<file path="src/rtl/hash_arbiter_if.sv">
// Requester-side and core-side signal bundle for the shared SHAKE core arbiter.
// The slave modport is the arbiter view; the master modport is the environment view.
interface hash_arbiter_if #(
    parameter int N_REQ      = 3,
    parameter int IO_WIDTH   = 32,
    parameter int ADDR_WIDTH = 10
);
    logic [N_REQ-1:0]          i_req_start;
    logic [N_REQ*32-1:0]       i_req_input_length;
    logic [N_REQ*32-1:0]       i_req_output_length;
    logic [N_REQ*IO_WIDTH-1:0] i_req_data_in;
    logic [ADDR_WIDTH-1:0]     o_req_addr;
    logic [N_REQ-1:0]          o_req_rd_en;
    logic [IO_WIDTH-1:0]       o_req_data_out;
    logic [N_REQ-1:0]          o_req_data_out_valid;
    logic [N_REQ-1:0]          i_req_data_out_ready;
    logic [N_REQ-1:0]          i_req_force_done;
    logic [N_REQ-1:0]          o_req_force_done_ack;
    logic [N_REQ-1:0]          o_grant;
    logic                      o_busy;
    logic [IO_WIDTH-1:0]       o_hash_data_in;
    logic [31:0]               o_hash_input_length;
    logic [31:0]               o_hash_output_length;
    logic                      o_hash_start;
    logic                      o_hash_data_out_ready;
    logic                      o_hash_force_done;
    logic [ADDR_WIDTH-1:0]     i_hash_addr;
    logic                      i_hash_rd_en;
    logic [IO_WIDTH-1:0]       i_hash_data_out;
    logic                      i_hash_data_out_valid;
    logic                      i_hash_force_done_ack;

    modport slave (
        input  i_req_start, i_req_input_length, i_req_output_length, i_req_data_in,
               i_req_data_out_ready, i_req_force_done,
               i_hash_addr, i_hash_rd_en, i_hash_data_out, i_hash_data_out_valid,
               i_hash_force_done_ack,
        output o_req_addr, o_req_rd_en, o_req_data_out, o_req_data_out_valid,
               o_req_force_done_ack, o_grant, o_busy,
               o_hash_data_in, o_hash_input_length, o_hash_output_length, o_hash_start,
               o_hash_data_out_ready, o_hash_force_done
    );

    modport master (
        output i_req_start, i_req_input_length, i_req_output_length, i_req_data_in,
               i_req_data_out_ready, i_req_force_done,
               i_hash_addr, i_hash_rd_en, i_hash_data_out, i_hash_data_out_valid,
               i_hash_force_done_ack,
        input  o_req_addr, o_req_rd_en, o_req_data_out, o_req_data_out_valid,
               o_req_force_done_ack, o_grant, o_busy,
               o_hash_data_in, o_hash_input_length, o_hash_output_length, o_hash_start,
               o_hash_data_out_ready, o_hash_force_done
    );
endinterface

</file>
<file path="src/rtl/hash_arbiter.sv">
// Round-robin arbiter sharing one SHAKE core among N_REQ requesters.
// Only grant, state, pending and the round-robin pointer are registered; routing is combinational.
module hash_arbiter #(
    parameter int N_REQ      = 3,
    parameter int IO_WIDTH   = 32,
    parameter int ADDR_WIDTH = 10
) (
    input  logic           i_clk,
    input  logic           i_rst_n,
    hash_arbiter_if.slave  bus
);
    localparam int RR_W = (N_REQ > 1) ? $clog2(N_REQ) : 1;

    localparam logic [1:0] IDLE    = 2'd0;
    localparam logic [1:0] LAUNCH  = 2'd1;
    localparam logic [1:0] BUSY    = 2'd2;
    localparam logic [1:0] RELEASE = 2'd3;

    logic [1:0]       state_r, state_nxt_s;
    logic [N_REQ-1:0] grant_r, grant_nxt_s;
    logic [N_REQ-1:0] pend_r, pend_nxt_s;
    logic [RR_W-1:0]  rr_r, rr_nxt_s;

    logic [RR_W-1:0]  owner_s;
    logic [N_REQ-1:0] req_vec_s;
    logic [N_REQ-1:0] pick_s;
    logic             active_s;
    logic             in_busy_s;
    logic             in_release_s;
    logic             owner_done_s;

    assign req_vec_s    = pend_r | bus.i_req_start;
    assign active_s     = (state_r != IDLE);
    assign in_busy_s    = (state_r == BUSY);
    assign in_release_s = (state_r == RELEASE);
    assign owner_done_s = |(bus.i_req_force_done & grant_r);

    // Encode the one-hot grant into an owner index used for slice selection.
    always_comb begin
        owner_s = {RR_W{1'b0}};
        for (int i = 0; i < N_REQ; i++) begin
            owner_s = owner_s | (grant_r[i] ? RR_W'(i) : {RR_W{1'b0}});
        end
    end

    // Round-robin pick: first requesting bit at or after rr, wrapping.
    always_comb begin
        logic found;
        logic hit;
        int   idx;
        pick_s = {N_REQ{1'b0}};
        found  = 1'b0;
        hit    = 1'b0;
        idx    = 0;
        for (int i = 0; i < N_REQ; i++) begin
            idx         = int'(rr_r) + i;
            idx         = (idx >= N_REQ) ? (idx - N_REQ) : idx;
            hit         = !found && req_vec_s[idx];
            pick_s[idx] = pick_s[idx] | hit;
            found       = found | hit;
        end
    end

    // Next-state, grant and pointer decisions.
    always_comb begin
        state_nxt_s = state_r;
        grant_nxt_s = grant_r;
        rr_nxt_s    = rr_r;
        case (state_r)
            IDLE: begin
                if (|req_vec_s) begin
                    grant_nxt_s = pick_s;
                    state_nxt_s = LAUNCH;
                end else begin
                    state_nxt_s = IDLE;
                end
            end
            LAUNCH: begin
                state_nxt_s = BUSY;
            end
            BUSY: begin
                if (owner_done_s) begin
                    state_nxt_s = RELEASE;
                end else begin
                    state_nxt_s = BUSY;
                end
            end
            RELEASE: begin
                if (bus.i_hash_force_done_ack) begin
                    rr_nxt_s    = (int'(owner_s) == N_REQ - 1) ? {RR_W{1'b0}} : owner_s + RR_W'(1);
                    grant_nxt_s = {N_REQ{1'b0}};
                    state_nxt_s = IDLE;
                end else begin
                    state_nxt_s = RELEASE;
                end
            end
            default: begin
                grant_nxt_s = {N_REQ{1'b0}};
                state_nxt_s = IDLE;
            end
        endcase
    end

    // A start from the current owner is dropped; the owner's pending bit clears at launch.
    always_comb begin
        pend_nxt_s = pend_r | (bus.i_req_start & ~grant_r);
        if (state_r == LAUNCH) begin
            pend_nxt_s = pend_nxt_s & ~grant_r;
        end else begin
            pend_nxt_s = pend_nxt_s;
        end
    end

    // Arbiter state registers.
    always_ff @(posedge i_clk or negedge i_rst_n) begin
        if (!i_rst_n) begin
            state_r <= IDLE;
            grant_r <= {N_REQ{1'b0}};
            pend_r  <= {N_REQ{1'b0}};
            rr_r    <= {RR_W{1'b0}};
        end else begin
            state_r <= state_nxt_s;
            grant_r <= grant_nxt_s;
            pend_r  <= pend_nxt_s;
            rr_r    <= rr_nxt_s;
        end
    end

    assign bus.o_grant             = grant_r;
    assign bus.o_busy              = active_s;
    assign bus.o_hash_start        = (state_r == LAUNCH);
    assign bus.o_hash_force_done   = in_release_s;
    assign bus.o_hash_input_length  = active_s ? bus.i_req_input_length[int'(owner_s)*32 +: 32]  : 32'd0;
    assign bus.o_hash_output_length = active_s ? bus.i_req_output_length[int'(owner_s)*32 +: 32] : 32'd0;
    assign bus.o_hash_data_in      = active_s ? bus.i_req_data_in[int'(owner_s)*IO_WIDTH +: IO_WIDTH]
                                              : {IO_WIDTH{1'b0}};

    // Core return traffic reaches only the owner while a job runs.
    assign bus.o_req_addr            = active_s  ? bus.i_hash_addr     : {ADDR_WIDTH{1'b0}};
    assign bus.o_req_data_out        = active_s  ? bus.i_hash_data_out : {IO_WIDTH{1'b0}};
    assign bus.o_req_rd_en           = in_busy_s ? (grant_r & {N_REQ{bus.i_hash_rd_en}})          : {N_REQ{1'b0}};
    assign bus.o_req_data_out_valid  = in_busy_s ? (grant_r & {N_REQ{bus.i_hash_data_out_valid}}) : {N_REQ{1'b0}};
    assign bus.o_hash_data_out_ready = in_busy_s & (|(bus.i_req_data_out_ready & grant_r));
    assign bus.o_req_force_done_ack  = (in_release_s && bus.i_hash_force_done_ack) ? grant_r : {N_REQ{1'b0}};
endmodule

</file>
<file path="src/flat_wrapper.sv">
// flat-port wrapper written by rule: the top's interface ports become plain ports
module hash_arbiter_flat 
#(
    parameter int N_REQ      = 3,
    parameter int IO_WIDTH   = 32,
    parameter int ADDR_WIDTH = 10
)
  (i_clk, i_rst_n, bus_i_req_start, bus_i_req_input_length, bus_i_req_output_length, bus_i_req_data_in, bus_i_req_data_out_ready, bus_i_req_force_done, bus_i_hash_addr, bus_i_hash_rd_en, bus_i_hash_data_out, bus_i_hash_data_out_valid, bus_i_hash_force_done_ack, bus_o_req_addr, bus_o_req_rd_en, bus_o_req_data_out, bus_o_req_data_out_valid, bus_o_req_force_done_ack, bus_o_grant, bus_o_busy, bus_o_hash_data_in, bus_o_hash_input_length, bus_o_hash_output_length, bus_o_hash_start, bus_o_hash_data_out_ready, bus_o_hash_force_done);
  hash_arbiter_if #(.N_REQ(N_REQ), .IO_WIDTH(IO_WIDTH), .ADDR_WIDTH(ADDR_WIDTH)) bus_i ();
  input  logic i_clk;
  input  logic i_rst_n;
  input wire logic [$bits(bus_i.i_req_start)-1:0] bus_i_req_start;
  input wire logic [$bits(bus_i.i_req_input_length)-1:0] bus_i_req_input_length;
  input wire logic [$bits(bus_i.i_req_output_length)-1:0] bus_i_req_output_length;
  input wire logic [$bits(bus_i.i_req_data_in)-1:0] bus_i_req_data_in;
  input wire logic [$bits(bus_i.i_req_data_out_ready)-1:0] bus_i_req_data_out_ready;
  input wire logic [$bits(bus_i.i_req_force_done)-1:0] bus_i_req_force_done;
  input wire logic [$bits(bus_i.i_hash_addr)-1:0] bus_i_hash_addr;
  input wire logic [$bits(bus_i.i_hash_rd_en)-1:0] bus_i_hash_rd_en;
  input wire logic [$bits(bus_i.i_hash_data_out)-1:0] bus_i_hash_data_out;
  input wire logic [$bits(bus_i.i_hash_data_out_valid)-1:0] bus_i_hash_data_out_valid;
  input wire logic [$bits(bus_i.i_hash_force_done_ack)-1:0] bus_i_hash_force_done_ack;
  output wire logic [$bits(bus_i.o_req_addr)-1:0] bus_o_req_addr;
  output wire logic [$bits(bus_i.o_req_rd_en)-1:0] bus_o_req_rd_en;
  output wire logic [$bits(bus_i.o_req_data_out)-1:0] bus_o_req_data_out;
  output wire logic [$bits(bus_i.o_req_data_out_valid)-1:0] bus_o_req_data_out_valid;
  output wire logic [$bits(bus_i.o_req_force_done_ack)-1:0] bus_o_req_force_done_ack;
  output wire logic [$bits(bus_i.o_grant)-1:0] bus_o_grant;
  output wire logic [$bits(bus_i.o_busy)-1:0] bus_o_busy;
  output wire logic [$bits(bus_i.o_hash_data_in)-1:0] bus_o_hash_data_in;
  output wire logic [$bits(bus_i.o_hash_input_length)-1:0] bus_o_hash_input_length;
  output wire logic [$bits(bus_i.o_hash_output_length)-1:0] bus_o_hash_output_length;
  output wire logic [$bits(bus_i.o_hash_start)-1:0] bus_o_hash_start;
  output wire logic [$bits(bus_i.o_hash_data_out_ready)-1:0] bus_o_hash_data_out_ready;
  output wire logic [$bits(bus_i.o_hash_force_done)-1:0] bus_o_hash_force_done;
  assign bus_i.i_req_start = bus_i_req_start;
  assign bus_i.i_req_input_length = bus_i_req_input_length;
  assign bus_i.i_req_output_length = bus_i_req_output_length;
  assign bus_i.i_req_data_in = bus_i_req_data_in;
  assign bus_i.i_req_data_out_ready = bus_i_req_data_out_ready;
  assign bus_i.i_req_force_done = bus_i_req_force_done;
  assign bus_i.i_hash_addr = bus_i_hash_addr;
  assign bus_i.i_hash_rd_en = bus_i_hash_rd_en;
  assign bus_i.i_hash_data_out = bus_i_hash_data_out;
  assign bus_i.i_hash_data_out_valid = bus_i_hash_data_out_valid;
  assign bus_i.i_hash_force_done_ack = bus_i_hash_force_done_ack;
  assign bus_o_req_addr = bus_i.o_req_addr;
  assign bus_o_req_rd_en = bus_i.o_req_rd_en;
  assign bus_o_req_data_out = bus_i.o_req_data_out;
  assign bus_o_req_data_out_valid = bus_i.o_req_data_out_valid;
  assign bus_o_req_force_done_ack = bus_i.o_req_force_done_ack;
  assign bus_o_grant = bus_i.o_grant;
  assign bus_o_busy = bus_i.o_busy;
  assign bus_o_hash_data_in = bus_i.o_hash_data_in;
  assign bus_o_hash_input_length = bus_i.o_hash_input_length;
  assign bus_o_hash_output_length = bus_i.o_hash_output_length;
  assign bus_o_hash_start = bus_i.o_hash_start;
  assign bus_o_hash_data_out_ready = bus_i.o_hash_data_out_ready;
  assign bus_o_hash_force_done = bus_i.o_hash_force_done;
  hash_arbiter #(.N_REQ(N_REQ), .IO_WIDTH(IO_WIDTH), .ADDR_WIDTH(ADDR_WIDTH)) u_core (.i_clk(i_clk), .i_rst_n(i_rst_n), .bus(bus_i));
endmodule
</file>
<file path="config.mk">
export PLATFORM = asap7
export DESIGN_NAME = hash_arbiter_flat
export DESIGN_NICKNAME = d
export VERILOG_FILES = /design/src/rtl/hash_arbiter_if.sv /design/src/rtl/hash_arbiter.sv /design/src/flat_wrapper.sv
export SDC_FILE = /design/constraint.sdc
export NUM_CORES = 1
export LEC_CHECK = 0
export ABC_AREA = 1
export BUFFER_PORTS_ARGS = -buffer_cell BUFx4_ASAP7_75t_R
export CAP_MARGIN = 25
export CORE_MARGIN = 3
export CORE_UTILIZATION = 35
export CORNER = BC
export CTS_CLUSTER_SIZE = 16
export DETAILED_ROUTE_END_ITERATION = 6
export GPL_ROUTABILITY_DRIVEN = 0
export PLACE_DENSITY = 0.83
export SLEW_MARGIN = 10
export SYNTH_ARGS = -nofsm -noshare
export SYNTH_HDL_FRONTEND = slang
export SYNTH_SLANG_ARGS = --single-unit
</file>
<file path="constraint.sdc">
# times in ps, capacitances in fF
create_clock -name i_clk -period 230 [get_ports i_clk]
set_input_delay 23 -clock i_clk [delete_from_list [all_inputs] [get_ports i_clk]]
set_output_delay 23 -clock i_clk [all_outputs]
set_load 0.5 [all_outputs]
</file>
==> impl_metrics.json, run 1 <==
{
  "status": "finished with violations",
  "violations": "negative setup slack",
  "hpwl_um": 3546,
  "grt_max_degree": 52,
  "wl_per_cell_um": 4.042,
  "leakagePower_nw": 87.09,
  "yosysWarnings": 1,
  "finClkSkew_ps": 1.499,
  "syn_area_um2": 49.53,
  "vias": 7754,
  "worstPathRequired_ps": 207,
  "std_cell_rows": 43,
  "placed_area_um2": 100.7,
  "initial_core_util_pct": 36.07,
  "portBuffers": 497,
  "cap_violations": 0,
  "synth_top_area_share_pct": 25.17,
  "clk_latency_ps": 36,
  "via_per_inst": 7.081,
  "ys_types": 27,
  "finalCriticalPeriod_ps": 243.8,
  "drive_gt1_share_pct": 81.67,
  "die_w_um": 17.90,
  "worst_slew_pin_slew_ps": 47.72,
  "gr-total-overflow": 0,
  "synth_top_cell_by_area": "AO22x1",
  "clkSinkCount": 10,
  "first_pass_iters": 4,
  "setup_ws_ps": -13.83,
  "period_share_pct": 106.0,
  "fill_cells": 598,
  "power.total_mw": 4.766,
  "antenna_cells": 0,
  "drtIter0Drc": 143,
  "final_nets": 1354,
  "slew_headroom_pct": 85.09,
  "multiInputGateArea_um2": 42.38,
  "setup_viol": 93,
  "grt_pass1_wl_um": 5233,
  "root_buffer": "BUFx4",
  "htree_levels": 1,
  "ys_top_cells_by_area": "AO22x1 (25%), AND2x2 (25%), AO21x1 (17%)",
  "drtAntennaViolNets": 0,
  "final_hold_viol_count": 0,
  "seqCellArea_um2": 3.791,
  "ys_seq_area_share_pct": 7.654,
  "r2r-start": "u_core.rr_r[1]",
  "max_freq_ghz": 4.101,
  "pre_cts_ws_ps": 3.363,
  "area_growth_pct": 133.7,
  "cts_made_buffers": 3,
  "ir_drop_mv": 13.77,
  "routed_wl_um": 4426,
  "final_max_slew_viol_count": 0,
  "crit_type": "reg -> out",
  "startpoint_type": "flip-flop",
  "hold_class": "in -> async",
  "rr_endpoint": "u_core.bus.o_grant[1]",
  "die_h_um": 17.90,
  "grt_pass1_vias": 7049,
  "netlist_instances": 476,
  "regToRegSetupSlack_ps": 36,
  "synth-seq-cells": 10,
  "path_clk_slew_ps": 12,
  "core-area_um2": 137.3,
  "cp.arrival_ps": 221,
  "syn_area_per_cell_um2": 0.1041,
  "final_area_um2": 115.8,
  "rsz0062_at_grt": "true",
  "design.die.area_um2": 320.2,
  "tritoncts": "built",
  "clockBufferDepth": 2,
  "grtUsageTotal_pct": 14.07,
  "cp-end-kind": "output pin",
  "drc": 0,
  "rr_worst_depth": 9,
  "worstPathMaxFanout": 7,
  "ioPinCount": 498,
  "power_density_nw_per_um2": 41170
}
==> critical path, cell delays in order (launching register included) <==
cell and delay [ps]:
DFFASRHQNx1 42, BUFx6f 18, INVx6 8, NOR2x2 13, BUFx6f 17, BUFx12f 14
AO22x2 19, AO21x1 17, AND2x2 16, BUFx6f 12
==> state kept, by name, indices dropped and copies added, names as in the netlist <==
signal,cells
u_core.bus.o_grant,3
u_core.pend_r,3
u_core.rr_r,2
u_core.state_r,2
==> logic make-up (layout without fill, tap and decap cells) <==
logic type	Yosys count	count (layout)	share of synthesized area, %
AOI/OAI and AO/OA	209	209	46.42
buffers and inverters	63	583	10.69
DFF	10	10	7.654
other	1	10	0.08831
and+or+nand+nor	193	197	35.15
==> per-layer routing <==
layer	up-vias	part of all wire [%]	wire [um]	track usage [%]
M3	875	38	1664	22.31
M4	275	25	1118	19.08
M2	3839	24	1068	19.03
M5	6	13	574	11.28
M1	2755	-	-	-
M6	4	0.023	1	0
M7	-	0	0	0
==> layout make-up <==
cell class                 count  area share [%]
timing repair buffer         564           56.41
multi-input combinational    406           36.61
sequential                    10           3.275
tap                           86           2.166
inverter                      15          0.7431
clock buffer                   4          0.4156
tie                           10          0.3778
==> synth_stat cells <==
| master | number |
|---|---|
| AO21x1 | 97 |
| INVx1 | 10 |
| AND3x1 | 11 |
| TIEHIx1 | 1 |
| INVx5 | 1 |
| BUFx3 | 11 |
| OA21x2 | 4 |
| BUFx2 | 27 |
| BUFx6f | 8 |
| INVx2 | 2 |
| BUFx12f | 1 |
| NAND2x1 | 13 |
| NAND2x2 | 4 |
| DFFASRHQNx1 | 10 |
| AND2x2 | 142 |
| AOI21x1 | 2 |
| BUFx4f | 1 |
| AND2x4 | 1 |
| NOR2x2 | 2 |
| NOR2x1 | 16 |
| AO22x1 | 95 |
| AND5x1 | 3 |
| AO221x1 | 4 |
| INVx4 | 1 |
| OAI21x1 | 7 |
| OR2x4 | 1 |
| INVx3 | 1 |
==> timing repair <==
action	in CTS	in global routing
setup buffers	10	14
hold buffers	2	0
pin swaps	2	87
setup endpoints to repair	111	102
gates cloned	6	26
resized for setup	37	327
hold endpoints to repair	10	0
==> worst max-delay path by stage <==
| stage | from | to | slack (ps) |
|---|---|---|---|
| after CTS | u_core.bus.o_grant[1] | bus_o_hash_input_length[5] | -12 |
| after global placement | u_core.bus.o_grant[2] | bus_o_hash_data_in[16] | 7 |
| after global routing | u_core.bus.o_grant[2] | bus_o_hash_output_length[17] | -17 |
| after floorplan | u_core.rr_r[1] | u_core.bus.o_grant[0] | 53 |
| after detailed placement | u_core.bus.o_grant[2] | bus_o_hash_data_in[11] | 3 |
| final | u_core.bus.o_grant[2] | bus_o_hash_input_length[14] | -14 |
==> per-stage QoR <==
step / hold WS, ps / util [%] / std cells / TNS [ps]
2_1_floorplan: 6.097 / - / 485 / 0
5_1_grt: 15.79 / 84.32 / 1095 / -1253
3_3_place_gp: 32.35 / 73.35 / 1035 / 0
3_5_place_dp: 32.73 / 73.35 / 1035 / 0
6_report: 14.65 / 84.32 / 1095 / -919.4
4_1_cts: 14.91 / 76.01 / 1057 / -905.2
==> cells in the final DEF (no fill, tap or decap), types with 4 or more instances in the layout <==
master	count
BUFx2	4
OA21x2	4
NAND2x1	13
TIEHIx1	10
BUFx6f	114
AO221x1	4
DFFASRHQNx1	10
INVx1	9
NOR2x1	16
AO21x1	97
BUFx4f	5
NAND2x2	4
OAI21x1	7
BUFx3	17
AND3x1	11
BUFx4	408
NOR2x2	4
AO22x2	92
AND2x2	142
BUFx12f	19
==> power breakdown <==
group          total [mW]  internal [mW]  switching, mW
Sequential          0.132          0.105         0.0271
Clock              0.0750         0.0504         0.0246
Combinational        4.56           2.98           1.58
Total                4.77           3.13           1.63
Power figures use the tool's default switching activity.
==> run 2: changes to the inputs <==
Settings changed: HOLD_SLACK_MARGIN set to 2.0, SKIP_LAST_GASP set to 1.
==> impl_metrics.json, run 2 (synthesized netlist as in run 1, its figures left out) <==
{
  "status": "finished with violations",
  "violations": "negative setup slack",
  "clk_latency_ps": 36,
  "ir_drop_mv": 10.82,
  "power.total_mw": 3.753,
  "layout_common_cells": "BUFx4 (500), AND2x2 (142), AO21x1 (97)",
  "final_nets": 1322,
  "rsz0062_at_grt": "true",
  "seqCellArea_um2": 3.791,
  "cap_violations": 0,
  "wl_m2_um": 964,
  "die_h_um": 17.90,
  "worst_slew_pin_slew_ps": 47.19,
  "final_hold_viol_count": 0,
  "post-route-util_pct": 76.63,
  "grt_pass1_wl_um": 5225,
  "core-area_um2": 137.3,
  "first_pass_iters": 4,
  "cp-startpoint": "u_core.bus.o_grant[2]",
  "tritoncts": "built",
  "die_w_um": 17.90,
  "r2r-start": "u_core.rr_r[1]",
  "htree_levels": 1,
  "wl_per_cell_um": 3.818,
  "power_density_nw_per_um2": 35670,
  "setup-tns-final_ps": -1664,
  "drtIter0Drc": 120,
  "finClkSkew_ps": 1.118,
  "worstPathCellList": "BUFx6f, INVx5, NOR2x2, BUFx12f, AO22x2, AO21x1, AND2x2, BUFx4",
  "slew_headroom_pct": 85.25,
  "hpwl_um": 3546,
  "drtAntennaViolNets": 0,
  "std_cell_rows": 43,
  "m3WireLength_um": 1449,
  "cp.arrival_ps": 230,
  "grt_max_degree": 52,
  "routed_wl_um": 4059,
  "critical_path.slowest_cell": "DFFASRHQNx1",
  "clockBufferDepth": 2,
  "antenna_cells": 0,
  "setup_viol": 101,
  "fill_cells": 752,
  "final_max_slew_viol_count": 0,
  "layout_commonest_cell": "BUFx4",
  "initial_core_util_pct": 36.07,
  "fin_hold_ws_ps": 14.23,
  "portBuffers": 497,
  "multiInputGateArea_um2": 40.78,
  "vias": 7315,
  "startpoint_type": "flip-flop",
  "via_per_inst": 6.881,
  "period_share_pct": 110.2,
  "design.die.area_um2": 320.2,
  "ioPinCount": 498,
  "grt_pass1_vias": 7048,
  "leakagePower_nw": 73.68,
  "m4_length_um": 1064,
  "crit_type": "reg -> out",
  "cpLargestDelayFamily": "buffers and inverters",
  "cts_made_buffers": 3,
  "cp-end-kind": "output pin",
  "grtUsageTotal_pct": 14.04,
  "area_growth_pct": 112.4,
  "drive_gt1_share_pct": 73.08,
  "setup_ws_ps": -23.47,
  "gr-total-overflow": 0,
  "crit_buf_inv": 4,
  "finalCriticalPeriod_ps": 253.5,
  "worstPathMaxFanout": 46,
  "hold_class": "in -> async",
  "root_buffer": "BUFx4",
  "pre_cts_ws_ps": 3.363,
  "path_clk_slew_ps": 11,
  "worstPathRequired_ps": 207,
  "clkSinkCount": 10,
  "max_freq_ghz": 3.945,
  "max_stage_delay_ps": 42,
  "drc": 0
}
[run 2: stage by stage]
stage | instances | area (um2)
finish | 1063 | 105.2
global route | 1063 | 105.2
CTS | 1057 | 104.1
detailed placement | 1035 | 100.7
global placement | 1035 | 100.7
floorplan | 485 | 49.92
[run 2: timing repair]
| action | CTS | global route |
|---|---|---|
| resized for setup | 26 | 23 |
| pin swaps | 2 | 7 |
| hold endpoints to repair | 10 | 0 |
| endpoints found under the setup margin | 111 | 102 |
| setup buffers | 10 | 3 |
| hold buffers | 2 | 0 |
| gates cloned | 6 | 4 |
[run 2: cell type report]
cell class	instances	area share, %
Timing Repair Buffer	535	53.58
Multi-Input combinational cell	403	38.76
Sequential cell	10	3.603
Tap cell	86	2.384
Inverter	15	0.8038
Clock buffer	4	0.4573
Tie cell	10	0.4157
[run 2: tightest hold or removal path: cells and delay by family]
kind	cells	cell delay, ps
buffers and inverters	3	49
[run 2: per-layer routing]
layer / up-vias / track usage [%]
M1: 2688 / -
M2: 3536 / 19.03
M3: 807 / 22.25
M4: 272 / 19.03
M5: 6 / 11.28
M6: 6 / 0
M7: - / 0
[run 2: path summary, 6_finish.rpt]
kind / end / slack (ps) / cells after the start
worst max-delay path: bus_o_hash_data_in[14] / -23 / 8
worst min-delay path: u_core.state_r[1] / 14 / 3
worst max register to register: u_core.bus.o_grant[1] / 38 / 9
worst min register to register: u_core.pend_r[0] / 55 / 1
max in group asynchronous: u_core.bus.o_grant[2] / 205 / 3
min in group i_clk: u_core.state_r[0] / 17 / 3
[run 2: power breakdown]
group,switching [mW],internal (mW)
clock,0.0235,0.0504
sequential,0.0289,0.105
combinational,1.27,2.28
